File: src/rtl/id_pkg.sv
// Shared definitions for the instruction-decode stage: field positions,
// opcode classes, datapath sizes and the class decoder.
package id_pkg;

  localparam int unsigned DATA_W = 32;
  localparam int unsigned REG_N  = 16;
  localparam int unsigned REG_AW = 4;
  localparam int unsigned IMM_W  = 16;
  localparam int unsigned OPC_W  = 7;
  localparam int unsigned CLS_W  = 4;

  localparam int unsigned OPC_HI   = 31;
  localparam int unsigned OPC_LO   = 25;
  localparam int unsigned IMMF_BIT = 24;
  localparam int unsigned RD_HI    = 23;
  localparam int unsigned RD_LO    = 20;
  localparam int unsigned RS_HI    = 19;
  localparam int unsigned RS_LO    = 16;
  localparam int unsigned IMM_HI   = 15;
  localparam int unsigned IMM_LO   = 0;

  localparam logic [CLS_W-1:0] OP_INT   = 4'b0000;
  localparam logic [CLS_W-1:0] OP_LOGIC = 4'b0001;
  localparam logic [CLS_W-1:0] OP_SHIFT = 4'b0010;
  localparam logic [CLS_W-1:0] OP_LDST  = 4'b0011;
  localparam logic [CLS_W-1:0] OP_BR0   = 4'b0100;
  localparam logic [CLS_W-1:0] OP_BR1   = 4'b0101;

  typedef struct packed {
    logic inte;
    logic logic_op;
    logic shift;
    logic ld;
    logic st;
    logic br;
  } ctrl_t;

  // Class is opcode[6:3]; opcode[2] separates store from load.
  function automatic ctrl_t decode_op(input logic [OPC_W-1:0] opc);
    ctrl_t c;
    c = '0;
    case (opc[6:3])
      OP_INT:         c.inte     = 1'b1;
      OP_LOGIC:       c.logic_op = 1'b1;
      OP_SHIFT:       c.shift    = 1'b1;
      OP_LDST:        if (opc[2]) c.st = 1'b1; else c.ld = 1'b1;
      OP_BR0, OP_BR1: c.br       = 1'b1;
      default:        c          = '0;
    endcase
    return c;
  endfunction

endpackage

File: src/rtl/id_reg_file.sv
// 16 x 32 register file: two asynchronous read ports with write-through
// bypass, one write port, synchronous clear.
module reg_file
  import id_pkg::*;
(
  input  logic              clk,
  input  logic              rst,
  input  logic              we,
  input  logic [REG_AW-1:0] wr_addr,
  input  logic [DATA_W-1:0] wr_data,
  input  logic [REG_AW-1:0] ra_a,
  input  logic [REG_AW-1:0] ra_b,
  output logic [DATA_W-1:0] rdata_a_c,
  output logic [DATA_W-1:0] rdata_b_c
);

  logic [DATA_W-1:0] mem [REG_N];

  always_ff @(posedge clk) begin
    if (rst) begin
      for (int i = 0; i < int'(REG_N); i++) mem[i] <= '0;
    end else if (we) begin
      mem[wr_addr] <= wr_data;
    end
  end

  // Same-cycle write wins so the decoder always sees the newest value.
  assign rdata_a_c = (we && (wr_addr == ra_a)) ? wr_data : mem[ra_a];
  assign rdata_b_c = (we && (wr_addr == ra_b)) ? wr_data : mem[ra_b];

endmodule

File: src/rtl/id.sv
// Instruction-decode stage: field split, operand read, class decode,
// immediate extension, load-use hazard detection and the ID/EX register.
module id
  import id_pkg::*;
(
  input  logic              clk,
  input  logic              rst,
  input  logic [31:0]       inst_i,
  input  logic              stall_i,
  input  logic              wb_i,
  input  logic [3:0]        wb_r_i,
  input  logic [31:0]       wb_data_i,
  output logic [31:0]       rd_value_o,
  output logic [31:0]       rs_value_o,
  output logic [31:0]       imm_value_o,
  output logic              immf_o,
  output logic              stall_o,
  output logic              ctrl_inte_o,
  output logic              ctrl_logic_o,
  output logic              ctrl_shift_o,
  output logic              ctrl_ld_o,
  output logic              ctrl_st_o,
  output logic              ctrl_br_o
);

  logic [REG_AW-1:0] rd_idx;
  logic [REG_AW-1:0] rs_idx;
  logic [IMM_W-1:0]  imm_raw;
  logic [DATA_W-1:0] rd_rdata;
  logic [DATA_W-1:0] rs_rdata;
  logic [DATA_W-1:0] imm_ext_c;
  ctrl_t             ctrl_c;
  logic              hazard_c;
  logic [REG_AW-1:0] ex_rd_q;

  assign rd_idx  = inst_i[RD_HI:RD_LO];
  assign rs_idx  = inst_i[RS_HI:RS_LO];
  assign imm_raw = inst_i[IMM_HI:IMM_LO];

  reg_file u_reg_file (
    .clk       (clk),
    .rst       (rst),
    .we        (wb_i),
    .wr_addr   (wb_r_i),
    .wr_data   (wb_data_i),
    .ra_a      (rs_idx),
    .ra_b      (rd_idx),
    .rdata_a_c (rs_rdata),
    .rdata_b_c (rd_rdata)
  );

  // Decode and extend; logic/shift/NOP take a zero-extended immediate.
  always_comb begin
    ctrl_c    = decode_op(inst_i[OPC_HI:OPC_LO]);
    imm_ext_c = {{(DATA_W-IMM_W){1'b0}}, imm_raw};
    if (ctrl_c.inte || ctrl_c.ld || ctrl_c.st || ctrl_c.br)
      imm_ext_c = {{(DATA_W-IMM_W){imm_raw[IMM_W-1]}}, imm_raw};
  end

  assign hazard_c = ctrl_ld_o && ((rs_idx == ex_rd_q) || (rd_idx == ex_rd_q));
  assign stall_o  = stall_i || hazard_c;

  // ID/EX register: frozen by downstream stall, all-zero bubble on hazard.
  always_ff @(posedge clk) begin
    if (rst || (!stall_i && hazard_c)) begin
      rd_value_o   <= '0;
      rs_value_o   <= '0;
      imm_value_o  <= '0;
      immf_o       <= 1'b0;
      ctrl_inte_o  <= 1'b0;
      ctrl_logic_o <= 1'b0;
      ctrl_shift_o <= 1'b0;
      ctrl_ld_o    <= 1'b0;
      ctrl_st_o    <= 1'b0;
      ctrl_br_o    <= 1'b0;
      ex_rd_q      <= '0;
    end else if (!stall_i) begin
      rd_value_o   <= rd_rdata;
      rs_value_o   <= rs_rdata;
      imm_value_o  <= imm_ext_c;
      immf_o       <= inst_i[IMMF_BIT];
      ctrl_inte_o  <= ctrl_c.inte;
      ctrl_logic_o <= ctrl_c.logic_op;
      ctrl_shift_o <= ctrl_c.shift;
      ctrl_ld_o    <= ctrl_c.ld;
      ctrl_st_o    <= ctrl_c.st;
      ctrl_br_o    <= ctrl_c.br;
      ex_rd_q      <= rd_idx;
    end
  end

endmodule

File: config.mk
export PLATFORM = asap7
export DESIGN_NAME = id
export DESIGN_NICKNAME = d
export VERILOG_FILES = /design/src/rtl/id_pkg.sv /design/src/rtl/id_reg_file.sv /design/src/rtl/id.sv
export SDC_FILE = /design/constraint.sdc
export NUM_CORES = 1
export LEC_CHECK = 0
export BUFFER_PORTS_ARGS = -buffer_cell BUFx2_ASAP7_75t_R
export CAP_MARGIN = 20
export CORE_ASPECT_RATIO = 0.75
export CORE_UTILIZATION = 50
export CORNER = WC
export CTS_BUF_LIST = BUFx4_ASAP7_75t_R BUFx8_ASAP7_75t_R
export CTS_CLUSTER_SIZE = 30
export DETAILED_ROUTE_END_ITERATION = 8
export GPL_ROUTABILITY_DRIVEN = 0
export MAX_ROUTING_LAYER = M5
export PLACE_DENSITY = 0.8
export REMOVE_ABC_BUFFERS = 1
export SYNTH_ARGS = -nofsm -noshare
export SYNTH_HDL_FRONTEND = slang
export SYNTH_SLANG_ARGS = --single-unit
File: constraint.sdc
# times in ps, capacitances in fF
create_clock -name clk -period 579 [get_ports clk]
set_input_delay 115.8 -clock clk [delete_from_list [all_inputs] [get_ports clk]]
set_output_delay 115.8 -clock clk [all_outputs]
set_load 5 [all_outputs]
-- Word level (Yosys, flattened, before mapping)
Memories as Yosys holds them, arrays and structs flattened. A register that Yosys moved wholly into a read port is not among the register bits.
Cells that the tools add are included.
- equality and inequality tests: 7
- muxes and demuxes: 16
- reduce and logical (&&, ||, !) cells: 14
- operator list (operator ; number):
    32-bit two-way mux ; 2
    32-bit OR reduction ; 1
    1-bit two-way mux ; 12
    4-bit by 2-bit == test with 1-bit output (second input constant) ; 2
    4-bit by 3-bit == test with 1-bit output (second input constant) ; 2
    4-bit == test ; 2
    1-bit logical OR ; 6
    4-bit by 1-bit == test with 1-bit output (second input constant) ; 1
    4-bit zero test ; 1
    4-bit two-way mux ; 1
    1-bit zero test ; 3
    1-bit logical AND ; 2
    2-bit two-way mux ; 1
    2-bit OR reduction ; 1
- register bits: 43
- memory bits (writable): 512
- input bits: 72
- output and inout port bits: 104
- word-level logic and storage cells: 47
- memories kept: 1
- memories (name ; words ; width ; rd ports ; clocked after memory_dff ; write ports ; line ; RTL):
    u_reg_file.mem ; 16 ; 32 ; 2 ; 2 ; 16 ; id_reg_file.sv:17 ; logic [DATA_W-1:0] mem [REG_N];

-- Depth between registers and ports, before layout
Gate-level depths: netlist of run 1.
- word-level depth: 6
- mapped depth: 11
- mapped depth without buffers: 6

-- Hierarchy
Synthesis of run 1 repeated with hierarchy kept, for this count alone.
- cells, all modules: 4318
- area total of the unflattened synthesis: 522.883 sq um
- modules (own cells, without submodules) (module ; instances ; cells each ; area an instance (sq um) ; seq. area each (sq um)):
    reg_file ; 1 ; 3786 ; 460.626 ; 149.299
    id ; 1 ; 532 ; 62.257 ; 26.827

-- Worst setup path before layout of run 1
Ideal clock, no wire load.
- path kind: input-to-reg
- start point: input port rst
- end point: memory u_reg_file.mem[2][17]
- setup time: 28.3 ps
- arrival time: 490.9 ps
- required time: 550.7 ps
- setup slack: 59.8 ps
- stages: 10
- buffers on the path: 4
- cell sequence: BUFx3 > INVx1 > AND2x2 > AND3x1 > BUFx3 > NAND2x1 > BUFx3 > BUFx3 > OAI21x1 > OA21x2
- RTL lines (element ; line ; RTL):
    from (decl) ; id.sv:7 ; input logic rst,
    to (decl) ; id_reg_file.sv:17 ;

-- Final worst setup path of run 1
- start point: register ex_rd_q[3]
- end point: output port stall_o
- longest elaborated chain between the ends: 4
- elaborated cells between the ends (all ways): 5
- classes of those cells: eq/ne: 2; reduce/logical: 3
- RTL lines (element ; line ; RTL):
    from (decl) ; id.sv:34 ; logic [REG_AW-1:0] ex_rd_q;
    from (signal assigned) ; id.sv:88 ; ex_rd_q <= rd_idx;
    4-bit == test ; id.sv:60 ; assign hazard_c = ctrl_ld_o && ((rs_idx == ex_rd_q) || (rd_idx == ex_rd_q));
    1-bit logical OR * ; id.sv:60 ;
    1-bit logical AND * ; id.sv:60 ;
    1-bit logical OR * ; id.sv:61 ; assign stall_o = stall_i || hazard_c;
    to (decl) ; id.sv:17 ; output logic stall_o,
Every way passes the cells marked *; elsewhere a longest branch is shown, timed or not.

==> results of run 1 <==
==> path summary, 6_finish.rpt <==
| path | slack, ps | end |
|---|---|---|
| max | 14 | stall_o |
| min | 49 | ctrl_logic_o |
| max reg2reg | 73 | rd_value_o[8] |
| min reg2reg | 94 | rd_value_o[24] |
==> power groups by stage <==
stage | logic (mW) | clock network [mW] | registers, mW
after floorplan | 0.258 | 0 | 1.07
after global placement | 0.398 | 0 | 1.07
after detailed placement | 0.401 | 0 | 1.07
after CTS | 0.402 | 0.853 | 1.04
after global routing | 0.421 | 0.889 | 1.04
final | 0.408 | 0.856 | 1.04
==> metal layers <==
| metal | up-vias | share of wire |
|---|---|---|
| M6 | 0 | 0 |
| M3 | 3729 | 0.44 |
| M2 | 21900 | 0.34 |
| M7 | - | 0 |
| M1 | 14500 | - |
| M4 | 358 | 0.19 |
| M5 | 0 | 0.026 |
==> what timing repair did <==
item | in CTS | in global routing
setup endpoints to repair | 1 | 1
pin swaps | 0 | 0
setup buffers | 2 | 3
gates resized for setup | 1 | 1
gates cloned | 0 | 0
==> synthesized netlist by cell type, drive strengths merged, types with 72 or more instances <==
cell / instances
AO32: 211
AND2: 199
DFFHQN: 604
OR2: 123
NAND2: 355
AO21: 175
INV: 332
OAI21: 385
OA21: 538
BUF: 574
OA211: 311
OR3: 197
AOI21: 72
==> worst max-delay path: stages, from the launching register on <==
cell and delay [ps]:
DFFHQNx1 95, XOR2x2 61, AND4x1 47, OA21x2 41, OR2x2 35, BUFx4f 33
==> state kept, by name (all words and copies together), names as in the netlist <==
signal	cells
ctrl_logic_o	1
imm_value_o	17
immf_o	1
rs_value_o	32
ctrl_st_o	1
ctrl_br_o	1
rd_value_o	32
ctrl_inte_o	1
ctrl_ld_o	1
ex_rd_q	4
ctrl_shift_o	1
u_reg_file.mem	512
==> cell families after synthesis <==
| family | synth area share |
|---|---|
| compound gates | 0.386 |
| buf+inv | 0.112 |
| simple gates | 0.156 |
| xor+xnor | 0.00497 |
| flops | 0.341 |
==> cell type report <==
| type | count | area (um2) | area share |
|---|---|---|---|
| multi-input combinational | 2704 | 282 | 0.524 |
| sequential | 604 | 176 | 0.327 |
| timing repair buffer | 405 | 37.5 | 0.0696 |
| clock buffer | 122 | 19.4 | 0.0361 |
| inverter | 332 | 14.8 | 0.0275 |
| tap | 256 | 7.46 | 0.0139 |
| clock inverter | 6 | 0.627 | 0.00116 |
==> metrics.cfg, run 1 <==
[run_status]
status = finished clean

[finish]
layout_commonest_cell = DFFHQNx1
post-route-util = 0.528
mostFrequentLayoutCells = 604 x DFFHQNx1, 538 x OA21x2, 385 x OAI21x1
diodes = 0
final_cells = 4429
final_cell_area_um2 = 538
nets = 4193
areaGrowthSynthToFinish_pct = 4.24
drive_above_1_share = 0.426
fillerInstances = 4804

[yosys]
yosys.area.top_type = DFFHQNx1
async_reset_ff_frac = 0
ys_seq_elements = 604
synth_area_per_cell_um2 = 0.123
synth_top_area_share = 0.341
ys_seq_area_frac = 0.341
synth.area.top_cells = DFFHQNx1 34%, OA21x2 11%, OAI21x1 8.7%
yosys_most_used_dff = DFFHQNx1
yosysWarnings = 1
syn_area_um2 = 516
ys_types = 35
syn_inst = 4214

[global_routing]
grt_usage = 0.183
grt_pass1_wl_mm = 20.4
grt_pass1_vias = 34300
gr-max-usage-layer = M2
grt_max_degree = 68
grt_overflow = 0
use_m2 = 0.356
grt_use_m3 = 0.260
grtUsagem4 = 0.0486

[placed_design]
place_ws_ps = 13.5
port-buffer-count = 173
placed_area_um2 = 518
dp_cells = 4296
dp_hpwl_mm = 9.21

[timing]
hold_slack_ps = 49.1
min_period_over_period = 0.976
drv_slew = 0
layout_setup_ws_ps = 14.0
setup_viol = 0
slew_headroom = 0.135
timing.setup.tns_ps = 0
hold_viol = 0
period_needed_ps = 565
worst_pin_slew_ps = 277
rsz0062_at_grt = no
finClkSkew_ps = 9.30
max_freq_mhz = 1770

[power]
pwr_density_cell_nw_per_um2 = 4280
power.switching_uw = 593
internal-power_mw = 1.70
p_sw_frac = 0.258
pwr-share-clk = 0.372
p_leak_nw = 7370
power_mw = 2.30
combinationalPowerShare = 0.177
peakVddDrop_mv = 2.03
seqPwrFrac = 0.451

[route]
ant_nets = 0
wl_m3_mm = 6.26
via_per_inst = 9.16
drt_wl_total_mm = 14.1
wire_per_inst_um = 3.18
wl_m2_mm = 4.81
drt_iter0_drc = 1058
drcViolationCount = 0
dr.pass1.iters = 5
via_count = 40600
routed-wl-m4_mm = 2.64

[setup_path]
worstPathRequired_ps = 463
crit_fanout = 3
cp-end-kind = output port
startpoint = ex_rd_q[3]
r2r-start = ex_rd_q[3]
crit_type = flop to output port
rr_worst_depth = 8
start_kind = flop
cp.arrival_ps = 449

[floorplanning]
ios = 176
rows = 102
core_area_um2 = 1020
dieArea_um2 = 1170
die_h_um = 29.8
start_util = 0.506
fp.dieW_um = 39.1

[cts]
cts_buffers = 74
path_clk_slew_ps = 21
htree_levels = 3
ctsHoldBuffers = 0
insertion_delay_ps = 137
cts-root-buf = BUFx8
cts_sinks = 604
cts_tree = done
clk_path_buf_depth = 3

[worst_hold_path]
hold_path_class = input pin to flop
min_from = inst_i[28]
whs_path_depth = 3

[flow_run]
cap_violations = 0

Power figures use the tool's default switching activity.
==> inputs of run 2 (changes only) <==
- RECOVER_POWER: unset -> 50
==> run 2 against run 1 <==
The flow now finishes with violations (slew limit, setup timing). Critical path type is now input pin to flop. Utilization down 0.16 points. Clock skew down 0.054 ps. Highest routed layer unchanged. Flip-flop and latch count unchanged.
==> metrics.cfg, run 2 (synthesized netlist as in run 1, its figures left out) <==
[finish]
diodes = 0  ; unchanged
mostFrequentLayoutCells = 604 x DFFHQNx1, 538 x OA21x2, 385 x OAI21x1
drive_above_1_share = 0.425  ; -0.000959
post-route-util = 0.526  ; -0.00157
regArea_um2 = 176  ; unchanged
nets = 4193  ; unchanged
regMostFlops = u_reg_file.mem
top_regs = u_reg_file.mem x512, rd_value_o x32, rs_value_o x32
largest_reg_flops = 512  ; unchanged
fillerInstances = 4834  ; +0.62%
areaGrowthSynthToFinish_pct = 3.93
multi_input_area_um2 = 282  ; about the same
layout_commonest_cell = DFFHQNx1

[timing]
finClkSkew_ps = 9.25  ; -0.0538 ps
period_needed_ps = 583  ; +18.4 ps
setup_viol = 6  ; +6
min_period_over_period = 1.01  ; +0.0317
rsz0062_at_grt = no
hold_viol = 0  ; unchanged
layout_setup_ws_ps = -4.38  ; -18.4 ps
hold_slack_ps = 49.3  ; +0.273 ps
timing.setup.tns_ps = -19.5  ; -19.5 ps
drv_slew = 253  ; +253
worst_pin_slew_ps = 360  ; +83.1 ps
max_freq_mhz = 1710  ; -3.1%
slew_headroom = -0.124  ; -0.260

[cts]
cts_buffers = 74  ; unchanged
cts-root-buf = BUFx8
htree_levels = 3  ; unchanged
clk_path_buf_depth = 3  ; unchanged
ctsHoldBuffers = 0  ; unchanged
insertion_delay_ps = 137  ; about the same
cts_tree = done
path_clk_slew_ps = 21  ; about the same
cts_sinks = 604  ; unchanged

[global_routing]
grt_max_degree = 68  ; unchanged
grt_pass1_wl_mm = 20.4  ; unchanged
grt_pass1_vias = 34300  ; unchanged
grtUsagem4 = 0.0486  ; unchanged
grt_use_m3 = 0.260  ; unchanged
use_m2 = 0.356  ; unchanged
gr-max-usage-layer = M2
grt_overflow = 0  ; unchanged
grt_usage = 0.183  ; unchanged

[floorplanning]
start_util = 0.506  ; unchanged
rows = 102  ; unchanged
ios = 176  ; unchanged
fp.dieW_um = 39.1  ; unchanged
core_area_um2 = 1020  ; unchanged
dieArea_um2 = 1170  ; unchanged
die_h_um = 29.8  ; unchanged

[placed_design]
dp_hpwl_mm = 9.21  ; unchanged
port-buffer-count = 173  ; unchanged
place_ws_ps = 13.5  ; unchanged

[route]
drt_wl_total_mm = 14.1  ; +0.23%
dr.pass1.iters = 5  ; unchanged
ant_nets = 0  ; unchanged
via_per_inst = 9.19  ; +0.36%
wire_per_inst_um = 3.19  ; +0.23%
via_count = 40700  ; +0.36%
drt_iter0_drc = 1096  ; +3.6%
drcViolationCount = 0  ; unchanged

[setup_path]
worstPathRequired_ps = 704  ; +241 ps
start_kind = input pin
cp_top_family = simple AND/OR/NAND/NOR gates
crit_type = input pin to flop
critPathSlowestCell = NAND2x1
crit_fanout = 15  ; +12
rrSetupSlack_ps = 71  ; about the same
path_cells = BUFx2, INVx1, AND2x2, AND3x1, NAND2x1, BUFx6f, OAI21x1, OA21x2
cp.arrival_ps = 709  ; +259 ps
cp-end-kind = flop
cp_num_buf_inv = 3  ; +2
critical_path.max_stage_delay_ps = 176  ; +81 ps

[power]
power_mw = 2.30  ; about the same
peakVddDrop_mv = 2.03  ; about the same
p_leak_nw = 7310  ; -0.81%
pwr_density_cell_nw_per_um2 = 4290  ; +0.36%

[flow_run]
cap_violations = 0  ; unchanged

[run_status]
violations = slew limit, setup timing
status = complete, but fails checks

[worst_hold_path]
hold_path_class = input pin to flop

run 2: final cells by class:
type                            count  area share
Sequential cell                   604       0.328
Timing Repair Buffer              405      0.0672
Inverter                          332      0.0275
Clock inverter                      6     0.00117
Tap cell                          256      0.0139
Multi-Input combinational cell   2704       0.526
Clock buffer                      122      0.0362
run 2: final timing paths:
path | startpoint | to | cells after the start
max | rst | u_reg_file.mem[1][24] | 8
min | inst_i[28] | ctrl_logic_o | 3
max reg2reg | ex_rd_q[3] | rd_value_o[8] | 8
min reg2reg | rd_value_o[24] | rd_value_o[24] | 2
run 2: metal layers:
layer | vias up | wire length, um | share of wire
M1 | 14500 | - | -
M3 | 3778 | 6280 | 0.44
M7 | - | 0 | 0
M6 | 0 | 0 | 0
M4 | 312 | 2630 | 0.19
M5 | 0 | 364 | 0.026
M2 | 22100 | 4850 | 0.34
run 2: power breakdown:
group          leakage (nW)  switching (mW)  internal [mW]  total [mW]
registers              1560          0.0200           1.02        1.04
logic                  5390           0.218          0.185       0.408
clock network           366           0.355          0.501       0.857
total                  7310           0.593           1.70        2.30
run 2: repair_timing:
action,4_1_cts,5_1_grt
resized for setup,1,1
pin swaps,0,0
setup buffers,2,3
endpoints found under the setup margin,1,1
run 2: worst register-to-register path, delay by kind of cell (launching register included):
| kind | cells | stage delay, ps |
|---|---|---|
| buf+inv | 2 | 96 |
| xor+xnor | 1 | 61 |
| simple gates | 3 | 98 |
| compound gates | 2 | 149 |
| flops | 1 | 95 |
run 2: per-stage QoR:
stage / cells / area, um2
floorplan: 3640 / 473
global placement: 4296 / 518
detailed placement: 4296 / 518
CTS: 4426 / 538
global route: 4429 / 537
finish: 4429 / 537
==> inputs of run 3 (changes only) <==
- ABC_AREA: unset -> 1
==> run 3 against run 2 <==
Highest routed layer unchanged. Critical path type is now flop to output port. Routed wire length fell by 0.19%. The run now ends clean. Total power decreased by 0.85%. Count of clock-buffer cells in the layout down 7. Non-clock buffer count is 57 lower. Area after synthesis increased by 4.6%. Sequential share of layout area decreased by 1.6 points. Critical endpoint is now stall_o. Register-to-register slack improved by 38 ps. Critical path depth fell by 2. Largest power group unchanged.
==> metrics.cfg, run 3 <==
[yosys]
synth.area.top_cells = DFFHQNx1 33%, AOI21x1 13%, AO22x1 12%
syn_area_um2 = 540  ; +4.6%
synth_top_area_share = 0.326  ; -0.0151
syn_inst = 4388  ; +4.1%
synth_area_per_cell_um2 = 0.123  ; +0.48%
yosys.area.top_type = DFFHQNx1
ys_types = 33  ; -5.7%
synth.most_common_cell = INVx1
async_reset_ff_frac = 0  ; unchanged
yosys_most_used_dff = DFFHQNx1
ys_seq_area_frac = 0.326  ; -0.0151
synthTopCellsByCount = 657 x INVx1, 624 x AOI21x1, 604 x DFFHQNx1, 513 x AO22x1, 468 x NAND2x1
yosysWarnings = 1  ; unchanged
ys_seq_elements = 604  ; unchanged

[floorplanning]
rows = 105  ; +2.9%
core_area_um2 = 1070  ; +5.3%
ios = 176  ; unchanged
die_h_um = 30.5  ; +2.1%
fp.dieW_um = 40.0  ; +2.2%
start_util = 0.503  ; -0.00344
dieArea_um2 = 1220  ; +4.4%

[cts]
post_cts.resized_instances = 0  ; -1
cts_tree = done
clk_path_buf_depth = 3  ; unchanged
cts_buffers = 73  ; -1.4%
path_clk_slew_ps = 23  ; +2 ps
cts-root-buf = BUFx8
ctsHoldBuffers = 0  ; unchanged
insertion_delay_ps = 137  ; about the same
cts_sinks = 604  ; unchanged
htree_levels = 3  ; unchanged
cts_setup_buffers = 0  ; -2

[worst_hold_path]
min_to = imm_value_o[6]
whs_path_depth = 3  ; unchanged
hold_path_class = input pin to flop
min_from = inst_i[6]

[setup_path]
rr_worst_depth = 8  ; unchanged
worstPathRequired_ps = 463  ; -241 ps
rrSetupSlack_ps = 110  ; +38 ps
crit_type = flop to output port
cp.arrival_ps = 441  ; -268 ps
r2r-start = ex_rd_q[0]
timing.rr.end = rs_value_o[5]
crit_fanout = 3  ; -12
start_kind = flop
cp-end-kind = output port

[global_routing]
grt_usage = 0.177  ; -0.00526
grt_pass1_vias = 34700  ; +1.0%
grt_max_degree = 60  ; -12%
grt_pass1_wl_mm = 20.7  ; +1.4%
grt_overflow = 0  ; unchanged

[finish]
regMostFlops = u_reg_file.mem
final_cells = 4725  ; +6.7%
layout_commonest_cell = INVx1
top_regs = u_reg_file.mem x512, rd_value_o x32, rs_value_o x32
drive_above_1_share = 0.148  ; -0.277
largest_reg_flops = 512  ; unchanged
areaGrowthSynthToFinish_pct = 4.32
diodes = 0  ; unchanged
nets = 4484  ; +6.9%
mostFrequentLayoutCells = 647 x INVx1, 624 x AOI21x1, 604 x DFFHQNx1

[power]
power_mw = 2.28  ; -0.85%
combinationalPowerShare = 0.183  ; +0.006
p_sw_frac = 0.284  ; +0.0264
peakVddDrop_mv = 2.49  ; +22%
p_leak_nw = 6030  ; -18%
internal-power_mw = 1.63  ; -4.3%
pwr_density_cell_nw_per_um2 = 4050  ; -5.6%
power.switching_uw = 649  ; +9.3%
seqPwrFrac = 0.447  ; -0.004
pwr-share-clk = 0.370  ; -0.002

[route]
wl_m2_mm = 4.90  ; +1.1%
via_count = 40000  ; -1.8%
drt_iter0_drc = 788  ; -28%
drcViolationCount = 0  ; unchanged
ant_nets = 0  ; unchanged
highest_layer = M5
dr.pass1.iters = 4  ; -1
drt_wl_total_mm = 14.1  ; -0.19%
wire_per_inst_um = 2.98  ; -6.4%
routed-wl-m4_mm = 2.13  ; -19%
via_per_inst = 8.46  ; -8.0%
wl_m3_mm = 6.67  ; +6.2%

[timing]
hold_slack_ps = 36.8  ; -12.5 ps
timing.setup.tns_ps = 0  ; +19.5 ps
rsz0062_at_grt = no
setup_viol = 0  ; -6
max_freq_mhz = 1800  ; +4.8%
worst_pin_slew_ps = 265  ; -94.6 ps
hold_viol = 0  ; unchanged
period_needed_ps = 557  ; -26.8 ps
slew_headroom = 0.171  ; +0.296
drv_slew = 0  ; -100%
finClkSkew_ps = 9.60  ; +0.351 ps
min_period_over_period = 0.961  ; -0.0463

[placed_design]
dp_cells = 4598  ; +7.0%
port-buffer-count = 173  ; unchanged
dp_hpwl_mm = 8.95  ; -2.9%

[flow_run]
cap_violations = 0  ; unchanged

[run_status]
status = finished clean

-- run 3: cell types whose count changed after synthesis, moves of 120 or more --
| cell | before | now |
|---|---|---|
| AO32x1 | 211 | 0 |
| OR3x1 | 197 | 1 |
| OR2x2 | 123 | 1 |
| NAND2x1 | 348 | 468 |
| AO22x1 | 0 | 513 |
| OA21x2 | 538 | 2 |
| AOI21x1 | 72 | 624 |
| NOR2x1 | 9 | 283 |
| INVx1 | 330 | 657 |
| BUFx2 | 515 | 220 |
| OA211x2 | 311 | 0 |
-- run 3: worst max-delay path: stages, from the launching register on --
cell and delay, ps:
DFFHQNx1 103, XNOR2x1 49, NOR2x1 24, NAND2x1 25, AOI21x1 22, OR2x2 38
BUFx2 42
-- run 3: per-stage QoR --
step,area (um2),utilization,setup WS (ps)
2_1_floorplan,504,-,-1871
5_1_grt,564,0.524,1.18
3_3_place_gp,545,0.507,36.1
6_report,564,0.524,22.4
4_1_cts,564,0.525,10.7
3_5_place_dp,545,0.507,36.0
-- run 3: worst max path at each step --
stage / from / end / slack, ps / cells past startpoint
floorplan: stall_i / rd_value_o[0] / -1871 / 4
global placement: inst_i[17] / rs_value_o[12] / 36 / 9
detailed placement: inst_i[17] / rs_value_o[5] / 36 / 9
CTS: ex_rd_q[1] / stall_o / 11 / 6
global route: ex_rd_q[1] / stall_o / 1 / 6
finish: ex_rd_q[0] / stall_o / 22 / 6
-- run 3: power groups by stage --
| stage | Sequential, mW | Combinational (mW) | Clock (mW) |
|---|---|---|---|
| 3_3_place_gp | 1.05 | 0.411 | 0 |
| 4_1_cts | 1.02 | 0.415 | 0.840 |
| 3_5_place_dp | 1.05 | 0.415 | 0 |
| 6_report | 1.02 | 0.418 | 0.845 |
| 2_1_floorplan | 1.05 | 0.306 | 0 |
| 5_1_grt | 1.02 | 0.434 | 0.876 |
-- run 3: metal layers --
layer | GRT usage | vias to the layer above
M4 | 0.0364 | 370
M6 | - | 0
M3 | 0.270 | 3311
M1 | - | 14500
M7 | - | -
M2 | 0.331 | 21800
M5 | 0.0266 | 0
-- run 3: layout make-up --
class | instances | area, um2
Tap cell | 263 | 7.67
Inverter | 665 | 29.9
Fill cell | 5260 | 511
Sequential cell | 604 | 176
Multi-Input combinational cell | 2720 | 299
Timing Repair Buffer | 348 | 31.6
Clock buffer | 115 | 18.7
Clock inverter | 10 | 0.656
-- run 3: kinds of logic (layout without fill, tap and decap cells) --
kind of cell,Yosys count,after routing,share of synthesized area
buffers and inverters,1064,1138,0.120
and+or+nand+nor,924,924,0.156
AOI/OAI and AO/OA,1780,1780,0.392
xor gates and xnor gates,16,16,0.00502
DFF,604,604,0.326
